==> src/rtl/pc_gen.sv <==
// pc_gen -- program-counter generator for the fetch stage.
//
// Holds the architectural PC, resolves RV32I branch conditions plus JAL/JALR,
// and drives a req/ack fetch handshake. A redirect that arrives while a fetch
// is unacknowledged is parked in `pend` so the request address stays stable;
// the stale response is then dropped (inst_valid=0).
//
// Optional feature: define PC_TRAP_EN to add `trap`/`trap_vec`, a redirect
// source with priority over branches and jumps.
//
// Ports:
//   clk, rst            core clock (rising edge), async active-high reset
//   stall               freeze sequential advance (redirects still honoured)
//   br_en, br_funct     conditional branch and its funct3
//   zero, lt, ltu       ALU compare flags for rs1 vs rs2
//   jal, jalr           unconditional jumps
//   ex_pc, imm, rs1     operands for target computation
//   if_req, if_addr     fetch request and address (address == PC register)
//   if_ack              memory accepts request, data returned same cycle
//   inst_valid          returned instruction belongs to current path
//   redirect            1-cycle flush pulse for IF/ID
//   misalign            1-cycle pulse, taken target has bit 1 set
//   trap, trap_vec      (PC_TRAP_EN only) highest-priority redirect
module pc_gen #(
  parameter int                ADDR_W  = 32,
  parameter logic [ADDR_W-1:0] RST_VEC = '0
) (
  input  logic              clk,
  input  logic              rst,
  input  logic              stall,
  input  logic              br_en,
  input  logic [2:0]        br_funct,
  input  logic              zero,
  input  logic              lt,
  input  logic              ltu,
  input  logic              jal,
  input  logic              jalr,
  input  logic [ADDR_W-1:0] ex_pc,
  input  logic [ADDR_W-1:0] imm,
  input  logic [ADDR_W-1:0] rs1,
`ifdef PC_TRAP_EN
  input  logic              trap,
  input  logic [ADDR_W-1:0] trap_vec,
`endif
  output logic              if_req,
  output logic [ADDR_W-1:0] if_addr,
  input  logic              if_ack,
  output logic              inst_valid,
  output logic              redirect,
  output logic              misalign
);

  // state   | meaning
  // S_RESET | held in reset, no fetch request
  // S_FETCH | requesting if_addr = PC
  // S_DRAIN | old request still outstanding, redirect target waits in pend
  typedef enum logic [1:0] {
    S_RESET = 2'd0,
    S_FETCH = 2'd1,
    S_DRAIN = 2'd2
  } state_t;

  localparam logic [ADDR_W-1:0] LSB_CLR = {{(ADDR_W-1){1'b1}}, 1'b0};
  localparam logic [ADDR_W-1:0] INC4    = ADDR_W'(4);

  state_t            state, state_nxt;
  logic [ADDR_W-1:0] pc, pc_nxt;
  logic [ADDR_W-1:0] pend, pend_nxt;

  logic              br_tk;
  logic              tk;
  logic              trap_hit;
  logic [ADDR_W-1:0] target;
  logic              active;

  always_comb begin
    br_tk = 1'b0;
    case (br_funct)
      3'b000:  br_tk = zero;
      3'b001:  br_tk = ~zero;
      3'b100:  br_tk = lt;
      3'b101:  br_tk = ~lt;
      3'b110:  br_tk = ltu;
      3'b111:  br_tk = ~ltu;
      default: br_tk = 1'b0;
    endcase
  end

  always_comb begin
    trap_hit = 1'b0;
    tk       = (br_en & br_tk) | jal | jalr;
    if (jalr) target = (rs1 + imm) & LSB_CLR;
    else      target = ex_pc + imm;
`ifdef PC_TRAP_EN
    if (trap) begin
      trap_hit = 1'b1;
      tk       = 1'b1;
      target   = trap_vec;
    end
`endif
  end

  // Flag outputs stay quiet in reset so the reset values hold regardless of
  // whatever the execute stage presents.
  assign active   = (state != S_RESET);
  assign redirect = active & tk & (trap_hit | ~target[1]);
  assign misalign = active & tk & ~trap_hit & target[1];

  assign if_req  = active;
  assign if_addr = pc;

  always_comb begin
    state_nxt  = state;
    pc_nxt     = pc;
    pend_nxt   = pend;
    inst_valid = 1'b0;
    case (state)
      S_RESET: begin
        state_nxt = S_FETCH;
      end
      S_FETCH: begin
        if (redirect) begin
          // Without an ack the address must not move under the request.
          if (if_ack) begin
            pc_nxt = target;
          end else begin
            pend_nxt  = target;
            state_nxt = S_DRAIN;
          end
        end else if (if_ack) begin
          inst_valid = 1'b1;
          if (!stall && !misalign) pc_nxt = pc + INC4;
        end
      end
      S_DRAIN: begin
        // Whatever returns here is on the abandoned path.
        if (redirect) begin
          pend_nxt = target;
          if (if_ack) begin
            pc_nxt    = target;
            state_nxt = S_FETCH;
          end
        end else if (if_ack) begin
          pc_nxt    = pend;
          state_nxt = S_FETCH;
        end
      end
      default: begin
        state_nxt = S_RESET;
      end
    endcase
  end

  always_ff @(posedge clk or posedge rst) begin
    if (rst) begin
      state <= S_RESET;
      pc    <= RST_VEC;
      pend  <= '0;
    end else begin
      state <= state_nxt;
      pc    <= pc_nxt;
      pend  <= pend_nxt;
    end
  end

endmodule

==> config.mk <==
export PLATFORM = ihp-sg13g2
export DESIGN_NAME = pc_gen
export DESIGN_NICKNAME = d
export VERILOG_FILES = /design/src/rtl/pc_gen.sv
export SDC_FILE = /design/constraint.sdc
export NUM_CORES = 1
export LEC_CHECK = 0
export ABC_AREA = 0
export BUFFER_PORTS_ARGS = -buffer_cell sg13g2_buf_2
export CAP_MARGIN = 40
export CORE_ASPECT_RATIO = 1.5
export CORE_UTILIZATION = 54
export CTS_BUF_LIST = sg13g2_buf_2 sg13g2_buf_4 sg13g2_buf_8
export DETAILED_ROUTE_END_ITERATION = 16
export PLACE_DENSITY = 0.82
export SLEW_MARGIN = 20
export SYNTH_ARGS = -nofsm -noshare
export SYNTH_HDL_FRONTEND = slang
export SYNTH_SLANG_ARGS = --single-unit
==> constraint.sdc <==
create_clock -name clk -period 2.4 [get_ports clk]
set_input_delay 0.12 -clock clk [delete_from_list [all_inputs] [get_ports clk]]
set_output_delay 0.12 -clock clk [all_outputs]
set_load 0.1 [all_outputs]
==> results of run 1 <==
==> through the flow <==
stage	hold slack, ns	setup slack (ns)
finish	0.09756	-0.1239
global route	0.07392	-0.2616
CTS	0.08105	0.009811
detailed placement	0.2778	-0.3107
global placement	0.2727	-0.2066
floorplan	0.2548	-0.2138
==> power breakdown <==
part / total [mW] / switching [mW] / internal [mW]
Clock: 0.851 / 0.319 / 0.532
Combinational: 2.57 / 1.76 / 0.807
Sequential: 2.42 / 0.270 / 2.15
Total: 5.84 / 2.35 / 3.49
==> flip-flops by register name, summed over array words and instances (netlist names) <==
register  flops
state         2
if_addr      32
pend         32
==> layout make-up <==
class	instances	area [µm²]
multi-input combinational	847	8568
fill	1318	7555
sequential	66	3233
timing repair buffer	367	3112
clock buffer	17	401.0
inverter	64	348.4
clock inverter	14	76.20
==> timing repair <==
| item | in CTS | in global routing |
|---|---|---|
| pin swaps | 1 | 67 |
| hold buffers | 0 | 0 |
| setup endpoints to repair | 4 | 20 |
| setup buffers | 1 | 26 |
| resized for setup | 0 | 31 |
==> cell usage after synthesis <==
cell type	instances	share of area, %
nor2b_1	16	1.1
nand3b_1	14	1.4
nand3_1	18	1.3
nor4_2	1	0.17
and3_1	14	1.4
nand2_1	106	5.9
nor3_1	34	2.4
buf_4	7	0.78
nor2_2	1	0.084
buf_2	9	0.63
and4_1	4	0.45
buf_1	64	3.6
and2_1	29	2.0
xor2_1	20	2.2
a22oi_1	57	4.8
or4_1	1	0.11
a21o_1	32	3.1
and4_2	1	0.13
o21ai_1	160	11
or2_2	5	0.42
nor2_1	100	5.6
a21oi_1	77	5.4
nand4_1	8	0.67
buf_8	11	2.0
or3_1	1	0.098
or3_2	1	0.11
nor3_2	2	0.25
mux2_1	16	2.2
xnor2_1	72	8.1
a221oi_1	15	1.7
nand2b_1	20	1.4
nor4_1	5	0.42
inv_1	64	2.7
dfrbpq_1	66	25
nor2b_2	1	0.098
or2_1	16	1.1
==> metal layers <==
| metal | GRT usage [%] | share of wire, % | up-vias |
|---|---|---|---|
| Metal4 | 0.3673 | 8.1 | 2 |
| Metal5 | 0 | 0.033 | - |
| Metal1 | - | - | 4306 |
| Metal3 | 15.63 | 40 | 405 |
| Metal2 | 28.60 | 52 | 3671 |
==> worst register-to-register path, stage by stage (launching register included) <==
cell and delay (ns):
dfrbpq_1 0.20, nand3_1 0.11, nor2_2 0.11, and3_1 0.16, nand2_2 0.07, nor3_2 0.13, nand4_1 0.18, nor4_2 0.16
and2_1 0.17, and2_1 0.14, and2_1 0.12, and2_1 0.15, nand3_1 0.14, nor3_1 0.12, a21o_1 0.11, a22oi_1 0.08
o21ai_1 0.06
==> final timing paths <==
check / startpoint / to / slack (ns) / cells after the start
setup / recovery: imm[1] / if_addr[30] / -0.12 / 23
hold / removal: if_ack / if_addr[25] / 0.1 / 3
setup reg to reg: if_addr[4] / if_addr[31] / 0.06 / 16
hold reg to reg: pend[11] / pend[11] / 0.28 / 2
max in group asynchronous: rst / pend[3] / 1.52 / 5
min in group asynchronous: rst / if_addr[31] / 0.22 / 2
==> logic make-up (layout without fill, tap and decap cells) <==
family	Yosys count	after routing	synth area share [%]
DFF	66	66	24.96
muxes	16	16	2.241
and+or+nand+nor	398	398	26.61
buffers and inverters	155	462	9.692
xor gates and xnor gates	92	92	10.31
AOI/OAI and AO/OA	341	341	26.19
==> results.rst, run 1 <==
.. list-table::
   :header-rows: 1

   * - Metric
     - Value
   * - Min-delay worst type
     - primary input to register
   * - Violated checks
     - fanout limit, setup timing
   * - Number of unique standard cell types used by synthesis
     - 36
   * - Endpoint arrival time on the critical path
     - 2.62 ns
   * - Core Region
     - 23290 µm²
   * - Peak fanout along the critical path
     - 5
   * - Unrepaired setup endpoints after global routing
     - yes
   * - Gate family responsible for the most delay along the worst path
     - compound AO/OA/AOI/OAI gates
   * - Gr ovfl total
     - 0
   * - Starting density of the core
     - 55.62%
   * - Overall global routing resource usage
     - 10.79%
   * - Kind of end point of the critical path
     - register
   * - Post-synthesis instance area
     - 12960 µm²
   * - TritonCTS clock tree
     - done
   * - I/O Pins
     - 145
   * - Utilization of the core after routing
     - 67.57%
   * - Non-filler instance count after layout
     - 1375
   * - Number of placed instances with taps included
     - 1318
   * - Cell seen most often among critical-path stages
     - o21ai_1
   * - Count of final hold-check violations
     - 0
   * - Final Routed Wirelength
     - 30.13 mm
   * - Final Wtd Congestion
     - 0.5223
   * - CTS H-tree lvls
     - 4
   * - Input/output buffers
     - 144
   * - Critical path, cell by cell
     - buf_16, a22oi_1, or3_2, a22oi_1, nand4_1, o21ai_1, buf_2, buf_1, o21ai_1, buf_1, nor3_2, a221oi_1, buf_2, o21ai_1, a221oi_1, buf_2, nor3_2, buf_1, o21ai_1, xnor2_1, mux2_1, xnor2_1, o21ai_1
   * - DP Area
     - 14850 µm²
   * - Number of buffers inserted during clock tree synthesis
     - 17
   * - Worst Clk Skew
     - 0.004058 ns
   * - Growth of design area from synthesis to finish
     - 21.47%
   * - Remaining antenna violation count
     - 0
   * - Cell at the root of the clock tree
     - buf_8
   * - Post-Syn Instances
     - 1068
   * - Pwr/cell area
     - 370.9 nW/µm²
   * - Number of max-slew violations in the final report
     - 0
   * - Worst supply voltage drop on vdd
     - 0.01082 V
   * - Most frequent cells in the layout
     - buf_1, o21ai_1, buf_2, nand2_1, nor2_1
   * - Detail Route Metal4 WL
     - 2.427 mm
   * - Pins over their fanout limit
     - 1
   * - Min setup slack post-route
     - -0.1239 ns
   * - Via total after detailed routing
     - 8384
   * - Taps Inserted
     - 0
   * - CP Class
     - primary input to register
   * - Half-perimeter wire length of the detailed placement result
     - 24.77 mm
   * - Time the worst path needs with I/O delays and setup
     - 2.524 ns
   * - Drt drc
     - 0
   * - Crit path buffers/inverters
     - 7
   * - #FFs+latches synth
     - 66
   * - Clock transition at the register clock pins on the worst setup and hold paths after CTS
     - 0.03 ns
   * - Floorplan die height
     - 224.7 µm
   * - Achievable clock frequency
     - 0.3962 GHz
   * - Wire per inst
     - 21.91 µm
   * - Critical Path Max Stage Delay
     - 0.22 ns
   * - Vias in the first global route
     - 7686
   * - Final design area excluding fillers
     - 15740 µm²
   * - First-pass GRT wire length
     - 46.83 mm
   * - Run status
     - finished, violations left
   * - Data required, critical path
     - 2.50 ns
   * - Number of antenna violations at the first check in global routing
     - 0
   * - Sequential share of the synthesized area
     - 24.96%
   * - Lkg Pwr
     - 547.2 nW
   * - Actual slew at the worst max-slew pin
     - 0.4998 ns
   * - DRC violation total after the first TritonRoute iteration
     - 463
   * - CTS Sinks
     - 66
   * - First-pass DRT Iterations
     - 5
   * - Worst rel slew slack
     - 80.07%
   * - Share of layout cells above drive strength 1
     - 15.71%
   * - Mapped Avg Cell Area
     - 12.13 µm²
   * - Yosys Warn Count
     - 1
   * - Maxcap violations
     - 0
   * - DR WL Metal3
     - 12.09 mm
   * - Worst setup SP type
     - primary input
   * - Total Power Consumption
     - 5.838 mW
   * - Die boundary width
     - 161.5 µm
   * - Net count, final
     - 1472
   * - Inserted Diodes
     - 0
   * - Source-to-sink clock delay at the later pin of the worst-skew pair
     - 0.22 ns
   * - CP max stage cell
     - or3_2
   * - Length of routed wiring on Metal2
     - 15.60 mm
   * - Commonest non-fill, non-tap cell in the layout
     - buf_1
   * - Detailed-route vias per instance
     - 6.097
   * - Number of buffers between clock root and the deepest sink
     - 2
   * - Synthesized net count
     - 1177
   * - Pin count of the biggest net entering global routing
     - 17
   * - Number of cell rows
     - 49
   * - Sum of negative setup slack
     - -0.5315 ns
   * - Die footprint
     - 36290 µm²
   * - Count of endpoints failing setup in the final report
     - 6
   * - Portion of the clock cycle consumed by the worst path in the final layout
     - 105.2%
Power figures use the tool's default switching activity.
==> inputs of run 2 (changes only) <==
- BUFFER_PORTS_ARGS: -buffer_cell sg13g2_buf_2 -> -buffer_cell sg13g2_buf_4
- SETUP_SLACK_MARGIN: default -> 0.2
==> results.rst, run 2 (synthesis gave the netlist of run 1 again) <==
.. list-table::
   :header-rows: 1

   * - Metric
     - Value
   * - GRT busiest layer
     - Metal2
   * - CP max stage cell
     - or3_2
   * - Commonest non-fill, non-tap cell in the layout
     - buf_1
   * - Peak fanout along the critical path
     - 5 (unchanged)
   * - I/O Pins
     - 145 (unchanged)
   * - Worst rel slew slack
     - 85.42% (+5.4 points)
   * - Time the worst path needs with I/O delays and setup
     - 2.497 ns (-0.02725 ns)
   * - Remaining antenna violation count
     - 0 (unchanged)
   * - Pin count of the biggest net entering global routing
     - 17 (unchanged)
   * - Taps Inserted
     - 0 (unchanged)
   * - Core Region
     - 23290 µm² (unchanged)
   * - Maxcap violations
     - 0 (unchanged)
   * - Data required, critical path
     - 2.49 ns (about the same)
   * - First-pass DRT Iterations
     - 4 (-1)
   * - Gr ovfl total
     - 0 (unchanged)
   * - Drt drc
     - 0 (unchanged)
   * - Portion of the clock cycle consumed by the worst path in the final layout
     - 104.0% (-1.1 points)
   * - Combinational fraction of design power
     - 45.4% (+1.4 points)
   * - Beginning of the critical path
     - rs1[1]
   * - Count of final hold-check violations
     - 0 (unchanged)
   * - Via total after detailed routing
     - 8349 (-0.42%)
   * - Violated checks
     - fanout limit, setup timing
   * - End point of the most critical hold path
     - if_addr[25]
   * - Vias in the first global route
     - 7973 (+3.7%)
   * - Source-to-sink clock delay at the later pin of the worst-skew pair
     - 0.23 ns (about the same)
   * - CTS H-tree lvls
     - 4 (unchanged)
   * - Metal4 routing resource usage after global routing
     - 1.249% (+0.88 points)
   * - Critical path, cell by cell
     - buf_8, a22oi_1, or3_2, a22oi_1, nand4_1, o21ai_1, buf_2, buf_1, o21ai_1, buf_2, nor3_2, a221oi_1, buf_2, o21ai_1, a221oi_1, buf_2, nor3_2, a22oi_1, a221oi_1, nor3_2, xnor2_1, o21ai_1
   * - CP Class
     - primary input to register
   * - Worst supply voltage drop on vdd
     - 0.01241 V (+15%)
   * - Actual slew at the worst max-slew pin
     - 0.3656 ns (-0.1342 ns)
   * - Number of cell rows
     - 49 (unchanged)
   * - Count of endpoints failing setup in the final report
     - 12 (+6)
   * - Growth of design area from synthesis to finish
     - 28.71%
   * - Worst-case hold slack
     - 0.08411 ns (-0.01345 ns)
   * - Most frequent cells in the layout
     - buf_1, o21ai_1, buf_4, nand2_1, nor2_1
   * - Min-delay worst type
     - primary input to register
   * - Overall global routing resource usage
     - 11.50% (+0.71 points)
   * - Run status
     - finished, violations left
   * - Length of routed wiring on Metal2
     - 16.25 mm (+4.2%)
   * - TritonCTS clock tree
     - done
   * - Kind of end point of the critical path
     - register
   * - Input/output buffers
     - 144 (unchanged)
   * - Share of layout cells above drive strength 1
     - 16.99% (+1.3 points)
   * - Starting density of the core
     - 55.62% (unchanged)
   * - Sum of negative setup slack
     - -0.6653 ns (-0.1338 ns)
   * - Number of antenna violations at the first check in global routing
     - 0 (unchanged)
   * - Metal3 layer usage reported by global route
     - 16.51% (+0.88 points)
   * - Die footprint
     - 36290 µm² (unchanged)
   * - Pins over their fanout limit
     - 1 (unchanged)
   * - Endpoint arrival time on the critical path
     - 2.59 ns (-0.03 ns)
   * - Gate family responsible for the most delay along the worst path
     - compound AO/OA/AOI/OAI gates
   * - Slack of the worst reg-to-reg path
     - 0 ns (-0.06 ns)
   * - Die boundary width
     - 161.5 µm (unchanged)
   * - Inserted Diodes
     - 0 (unchanged)
   * - Cell at the root of the clock tree
     - buf_8
   * - Wire per inst
     - 22.84 µm (+4.2%)
   * - Clock power share
     - 14.1% (-0.5 points)
   * - DR WL Metal3
     - 12.66 mm (+4.6%)
   * - Floorplan die height
     - 224.7 µm (unchanged)
   * - Count of hold buffers inserted by post-cts repair
     - 0 (unchanged)
   * - Lkg Pwr
     - 518.3 nW (-5.3%)
   * - First-pass GRT wire length
     - 49.49 mm (+5.7%)
   * - Number of max-slew violations in the final report
     - 0 (unchanged)
   * - Metal2 Resource Use GR
     - 29.79% (+1.2 points)
   * - Reg2Reg Depth
     - 24 (+8)
   * - Number of buffers inserted during clock tree synthesis
     - 17 (unchanged)
   * - Detailed-route vias per instance
     - 6.090 (-0.13%)
   * - Half-perimeter wire length of the detailed placement result
     - 25.14 mm (+1.5%)
   * - DRC violation total after the first TritonRoute iteration
     - 490 (+5.8%)
   * - Net count, final
     - 1468 (-0.27%)
   * - Endpoint of the most critical register-to-register path
     - if_addr[18]
   * - Relative contribution of sequential cells to total power
     - 40.5% (-0.9 points)
   * - Worst min-delay path startpoint
     - if_ack
   * - Power Internal
     - 3.634 mW (+4.2%)
   * - Switching part of the total power
     - 39.58% (-0.68 points)
   * - Min setup slack post-route
     - -0.09665 ns (+0.02725 ns)
   * - Unrepaired setup endpoints after global routing
     - yes
   * - Worst hold path cell count
     - 3 (unchanged)
   * - CTS Sinks
     - 66 (unchanged)
   * - Crit path buffers/inverters
     - 6 (-1)
   * - Achievable clock frequency
     - 0.4005 GHz (+1.1%)
   * - Final Routed Wirelength
     - 31.31 mm (+3.9%)
   * - Sw Pwr
     - 2.381 mW (+1.3%)
   * - Worst Clk Skew
     - 0.008458 ns (+0.004400 ns)
   * - Utilization of the core after routing
     - 71.59% (+4.0 points)
   * - Reg-to-reg critical path startpoint
     - if_addr[3]
   * - Pwr/cell area
     - 360.7 nW/µm² (-2.8%)
   * - Worst setup slack after placement
     - -0.3015 ns (+0.009221 ns)
   * - Number of buffers between clock root and the deepest sink
     - 2 (unchanged)
   * - Clock transition at the register clock pins on the worst setup and hold paths after CTS
     - 0.03 ns (about the same)
   * - Worst setup SP type
     - primary input
   * - Final Wtd Congestion
     - 0.5344 (+2.3%)
   * - Critical Path Max Stage Delay
     - 0.21 ns (about the same)
   * - Detail Route Metal4 WL
     - 2.406 mm (-0.87%)
## run 2: cell count changes in the layout (fill, tap and decap cells not counted), sizes merged
cell / change
buf: -4
## run 2: area by class of cell
class | instances | area (µm²)
multi-input combinational | 847 | 8635
inverter | 64 | 348.4
clock buffer | 17 | 401.0
sequential | 66 | 3235
clock inverter | 14 | 76.20
timing repair buffer | 363 | 3981
fill | 1207 | 6617
## run 2: metrics by stage
step                cells  total power [mW]  instance area, µm²
floorplan            1068             4.293               13080
global placement     1298             5.034               15490
detailed placement   1298             5.089               15490
CTS                  1359             5.986               16460
global route         1371             6.322               16680
finish               1371             6.015               16680
## run 2: worst min-delay path, stage by stage
cell	delay [ns]
buf_4	0.06
nand2_1	0.03
o21ai_1	0.06
## run 2: repair_timing
action | 4_1_cts | 5_1_grt
gates resized for setup | 32 | 24
setup endpoints to repair | 20 | 28
pin swaps | 33 | 57
setup buffers | 30 | 12
## run 2: per-layer routing
metal   vias up  share of wire (%)
Metal1     4309                  -
Metal3      341                 40
Metal5        -             0.0032
Metal4        2                7.7
Metal2     3697                 52
## run 2: worst max-delay path by stage
stage / endpoint / slack [ns] / cells past startpoint
CTS: if_addr[31] / 0.06 / 22
global route: if_addr[31] / -0.25 / 22
finish: if_addr[31] / -0.1 / 22
floorplan: if_addr[31] / -0.21 / 18
detailed placement: if_addr[31] / -0.30 / 18
global placement: if_addr[31] / -0.19 / 20
## run 2: power by group through the flow
stage | clock [mW] | sequential, mW | combinational, mW
floorplan | 0 | 3.09 | 1.20
global placement | 0 | 2.43 | 2.60
detailed placement | 0 | 2.44 | 2.64
CTS | 0.860 | 2.43 | 2.69
global route | 0.909 | 2.48 | 2.93
finish | 0.849 | 2.44 | 2.73
==> inputs of run 3 (changes only) <==
- CELL_PAD_IN_SITES_DETAIL_PLACEMENT: default -> 1
- CELL_PAD_IN_SITES_GLOBAL_PLACEMENT: default -> 1
- CORE_UTILIZATION: 54 -> 40
- SKIP_CTS_REPAIR_TIMING: default -> 1
==> results.rst, run 3 (synthesis gave the netlist of run 1 again) <==
.. list-table::
   :header-rows: 1

   * - Metric
     - Value
   * - Run status
     - finished, violations left
   * - Violated checks
     - fanout limit, setup timing
   * - First-pass GRT wire length
     - 54.84 mm (+11%)
   * - Taps Inserted
     - 0 (unchanged)
   * - Pin count of the biggest net entering global routing
     - 17 (unchanged)
   * - GRT busiest layer
     - Metal2
   * - Non-filler instance count after layout
     - 1374 (+0.22%)
   * - Pins over their fanout limit
     - 1 (unchanged)
   * - Inserted Diodes
     - 0 (unchanged)
   * - Metal2 Resource Use GR
     - 27.60% (-2.2 points)
   * - Worst rel slew slack
     - 80.78% (-4.6 points)
   * - Metal4 routing resource usage after global routing
     - 0.1449% (-1.1 points)
   * - CP Class
     - primary input to register
   * - Die boundary width
     - 182.0 µm (+13%)
   * - Number of buffers between clock root and the deepest sink
     - 2 (unchanged)
   * - Min-delay worst type
     - primary input to register
   * - Min setup slack post-route
     - -0.07267 ns (+0.02398 ns)
   * - Critical Path Max Stage Delay
     - 0.22 ns (about the same)
   * - Actual slew at the worst max-slew pin
     - 0.4818 ns (+0.1162 ns)
   * - Worst supply voltage drop on vdd
     - 0.01688 V (+36%)
   * - Die footprint
     - 46470 µm² (+28%)
   * - Critical path, cell by cell
     - buf_4, nor3_2, or4_1, a22oi_1, nand4_1, o21ai_1, buf_2, a221oi_1, o21ai_1, a221oi_1, buf_2, o21ai_1, a221oi_1, buf_2, nor3_2, a22oi_1, a221oi_1, nor3_2, xnor2_1, o21ai_1
   * - Via total after detailed routing
     - 8396 (+0.56%)
   * - Gr ovfl total
     - 0 (unchanged)
   * - Final Routed Wirelength
     - 35.69 mm (+14%)
   * - Number of max-slew violations in the final report
     - 0 (unchanged)
   * - Source-to-sink clock delay at the later pin of the worst-skew pair
     - 0.23 ns (about the same)
   * - Total Power Consumption
     - 6.140 mW (+2.1%)
   * - Achievable clock frequency
     - 0.4044 GHz (+0.97%)
   * - Commonest non-fill, non-tap cell in the layout
     - buf_1
   * - Kind of end point of the critical path
     - register
   * - Metal3 layer usage reported by global route
     - 13.69% (-2.8 points)
   * - Worst Clk Skew
     - 0.004562 ns (-0.003897 ns)
   * - Worst setup slack after placement
     - -0.3126 ns (-0.01109 ns)
   * - Net count, final
     - 1471 (+0.20%)
   * - Vias in the first global route
     - 8513 (+6.8%)
   * - Data required, critical path
     - 2.50 ns (about the same)
   * - First-pass DRT Iterations
     - 4 (unchanged)
   * - Count of endpoints failing setup in the final report
     - 9 (-3)
   * - Unrepaired setup endpoints after global routing
     - yes
   * - Remaining antenna violation count
     - 0 (unchanged)
   * - Pwr/cell area
     - 368.0 nW/µm² (+2.0%)
   * - Input/output buffers
     - 144 (unchanged)
   * - Number of placed instances with taps included
     - 1319 (+1.6%)
   * - Overall global routing resource usage
     - 9.950% (-1.5 points)
   * - Maxcap violations
     - 0 (unchanged)
   * - Lkg Pwr
     - 878.9 nW (+70%)
   * - I/O Pins
     - 145 (unchanged)
   * - Final Wtd Congestion
     - 0.5308 (-0.67%)
   * - Clock transition at the register clock pins on the worst setup and hold paths after CTS
     - 0.03 ns (about the same)
   * - Wire per inst
     - 25.98 µm (+14%)
   * - Drt drc
     - 0 (unchanged)
   * - Endpoint arrival time on the critical path
     - 2.57 ns (-0.02 ns)
   * - Number of cell rows
     - 57 (+16%)
   * - CP max stage cell
     - or4_1
   * - Number of buffers inserted during clock tree synthesis
     - 17 (unchanged)
   * - Worst setup SP type
     - primary input
   * - TritonCTS clock tree
     - done
   * - Half-perimeter wire length of the detailed placement result
     - 28.94 mm (+15%)
   * - Starting density of the core
     - 41.08% (-15 points)
   * - DRC violation total after the first TritonRoute iteration
     - 610 (+24%)
   * - Number of antenna violations at the first check in global routing
     - 0 (unchanged)
   * - Time the worst path needs with I/O delays and setup
     - 2.473 ns (-0.02398 ns)
   * - Cell at the root of the clock tree
     - buf_8
   * - Most frequent cells in the layout
     - buf_1, o21ai_1, buf_4, nand2_1, nor2_1
   * - Count of final hold-check violations
     - 0 (unchanged)
   * - Share of layout cells above drive strength 1
     - 17.18% (+0.18 points)
   * - CTS Sinks
     - 66 (unchanged)
   * - Portion of the clock cycle consumed by the worst path in the final layout
     - 103.0% (-1.0 points)
   * - Detailed-route vias per instance
     - 6.111 (+0.34%)
   * - Peak fanout along the critical path
     - 4 (-1)
   * - Floorplan die height
     - 255.4 µm (+14%)
   * - Core Region
     - 31540 µm² (+35%)
   * - CTS H-tree lvls
     - 4 (unchanged)
   * - Growth of design area from synthesis to finish
     - 28.76% (about the same)
[run 3: layout make-up]
class                      count  area, µm²
fill                        2401      14860
multi-input combinational    847       8646
timing repair buffer         366       3979
sequential                    66       3233
clock buffer                  17      401.0
inverter                      64      348.4
clock inverter                14      76.20
[run 3: worst max-delay path, delay by kind of cell]
kind | cells | cell delay [ns]
AO/OA/AOI/OAI | 10 | 1.27
XOR/XNOR | 1 | 0.12
buffers and inverters | 4 | 0.44
AND/OR/NAND/NOR | 5 | 0.63
[run 3: power breakdown]
part	switching (mW)	internal (mW)	total, mW
clock	0.343	0.532	0.876
combinational	1.86	0.966	2.83
sequential	0.291	2.15	2.44
total	2.49	3.65	6.14
[run 3: path summary, 6_finish.rpt]
path | from | to | slack, ns | cells past startpoint
setup / recovery | rs1[3] | pend[31] | -0.07 | 20
hold / removal | imm[31] | if_addr[31] | 0.13 | 3
setup reg to reg | if_addr[4] | if_addr[31] | 0.08 | 16
hold reg to reg | pend[11] | pend[11] | 0.28 | 2
max in group asynchronous | rst | if_addr[7] | 1.50 | 4
min in group asynchronous | rst | if_addr[23] | 0.30 | 2
[run 3: metrics by stage]
stage               cell area (µm²)  utilization [%]  hold slack [ns]  setup TNS (ns)
floorplan                     13080                -           0.2548         -0.3428
global placement              15660            49.66           0.2719          -2.359
detailed placement            15660            49.66           0.2778          -4.130
CTS                           16140            51.17           0.1311         -0.4048
global route                  16680            52.89           0.1071          -2.732
finish                        16680            52.89           0.1315         -0.3414
[run 3: metal layers]
layer | wire [µm] | part of all wire (%)
Metal4 | 1017 | 2.8
Metal3 | 13800 | 39
Metal2 | 20870 | 58
Metal5 | 0 | 0
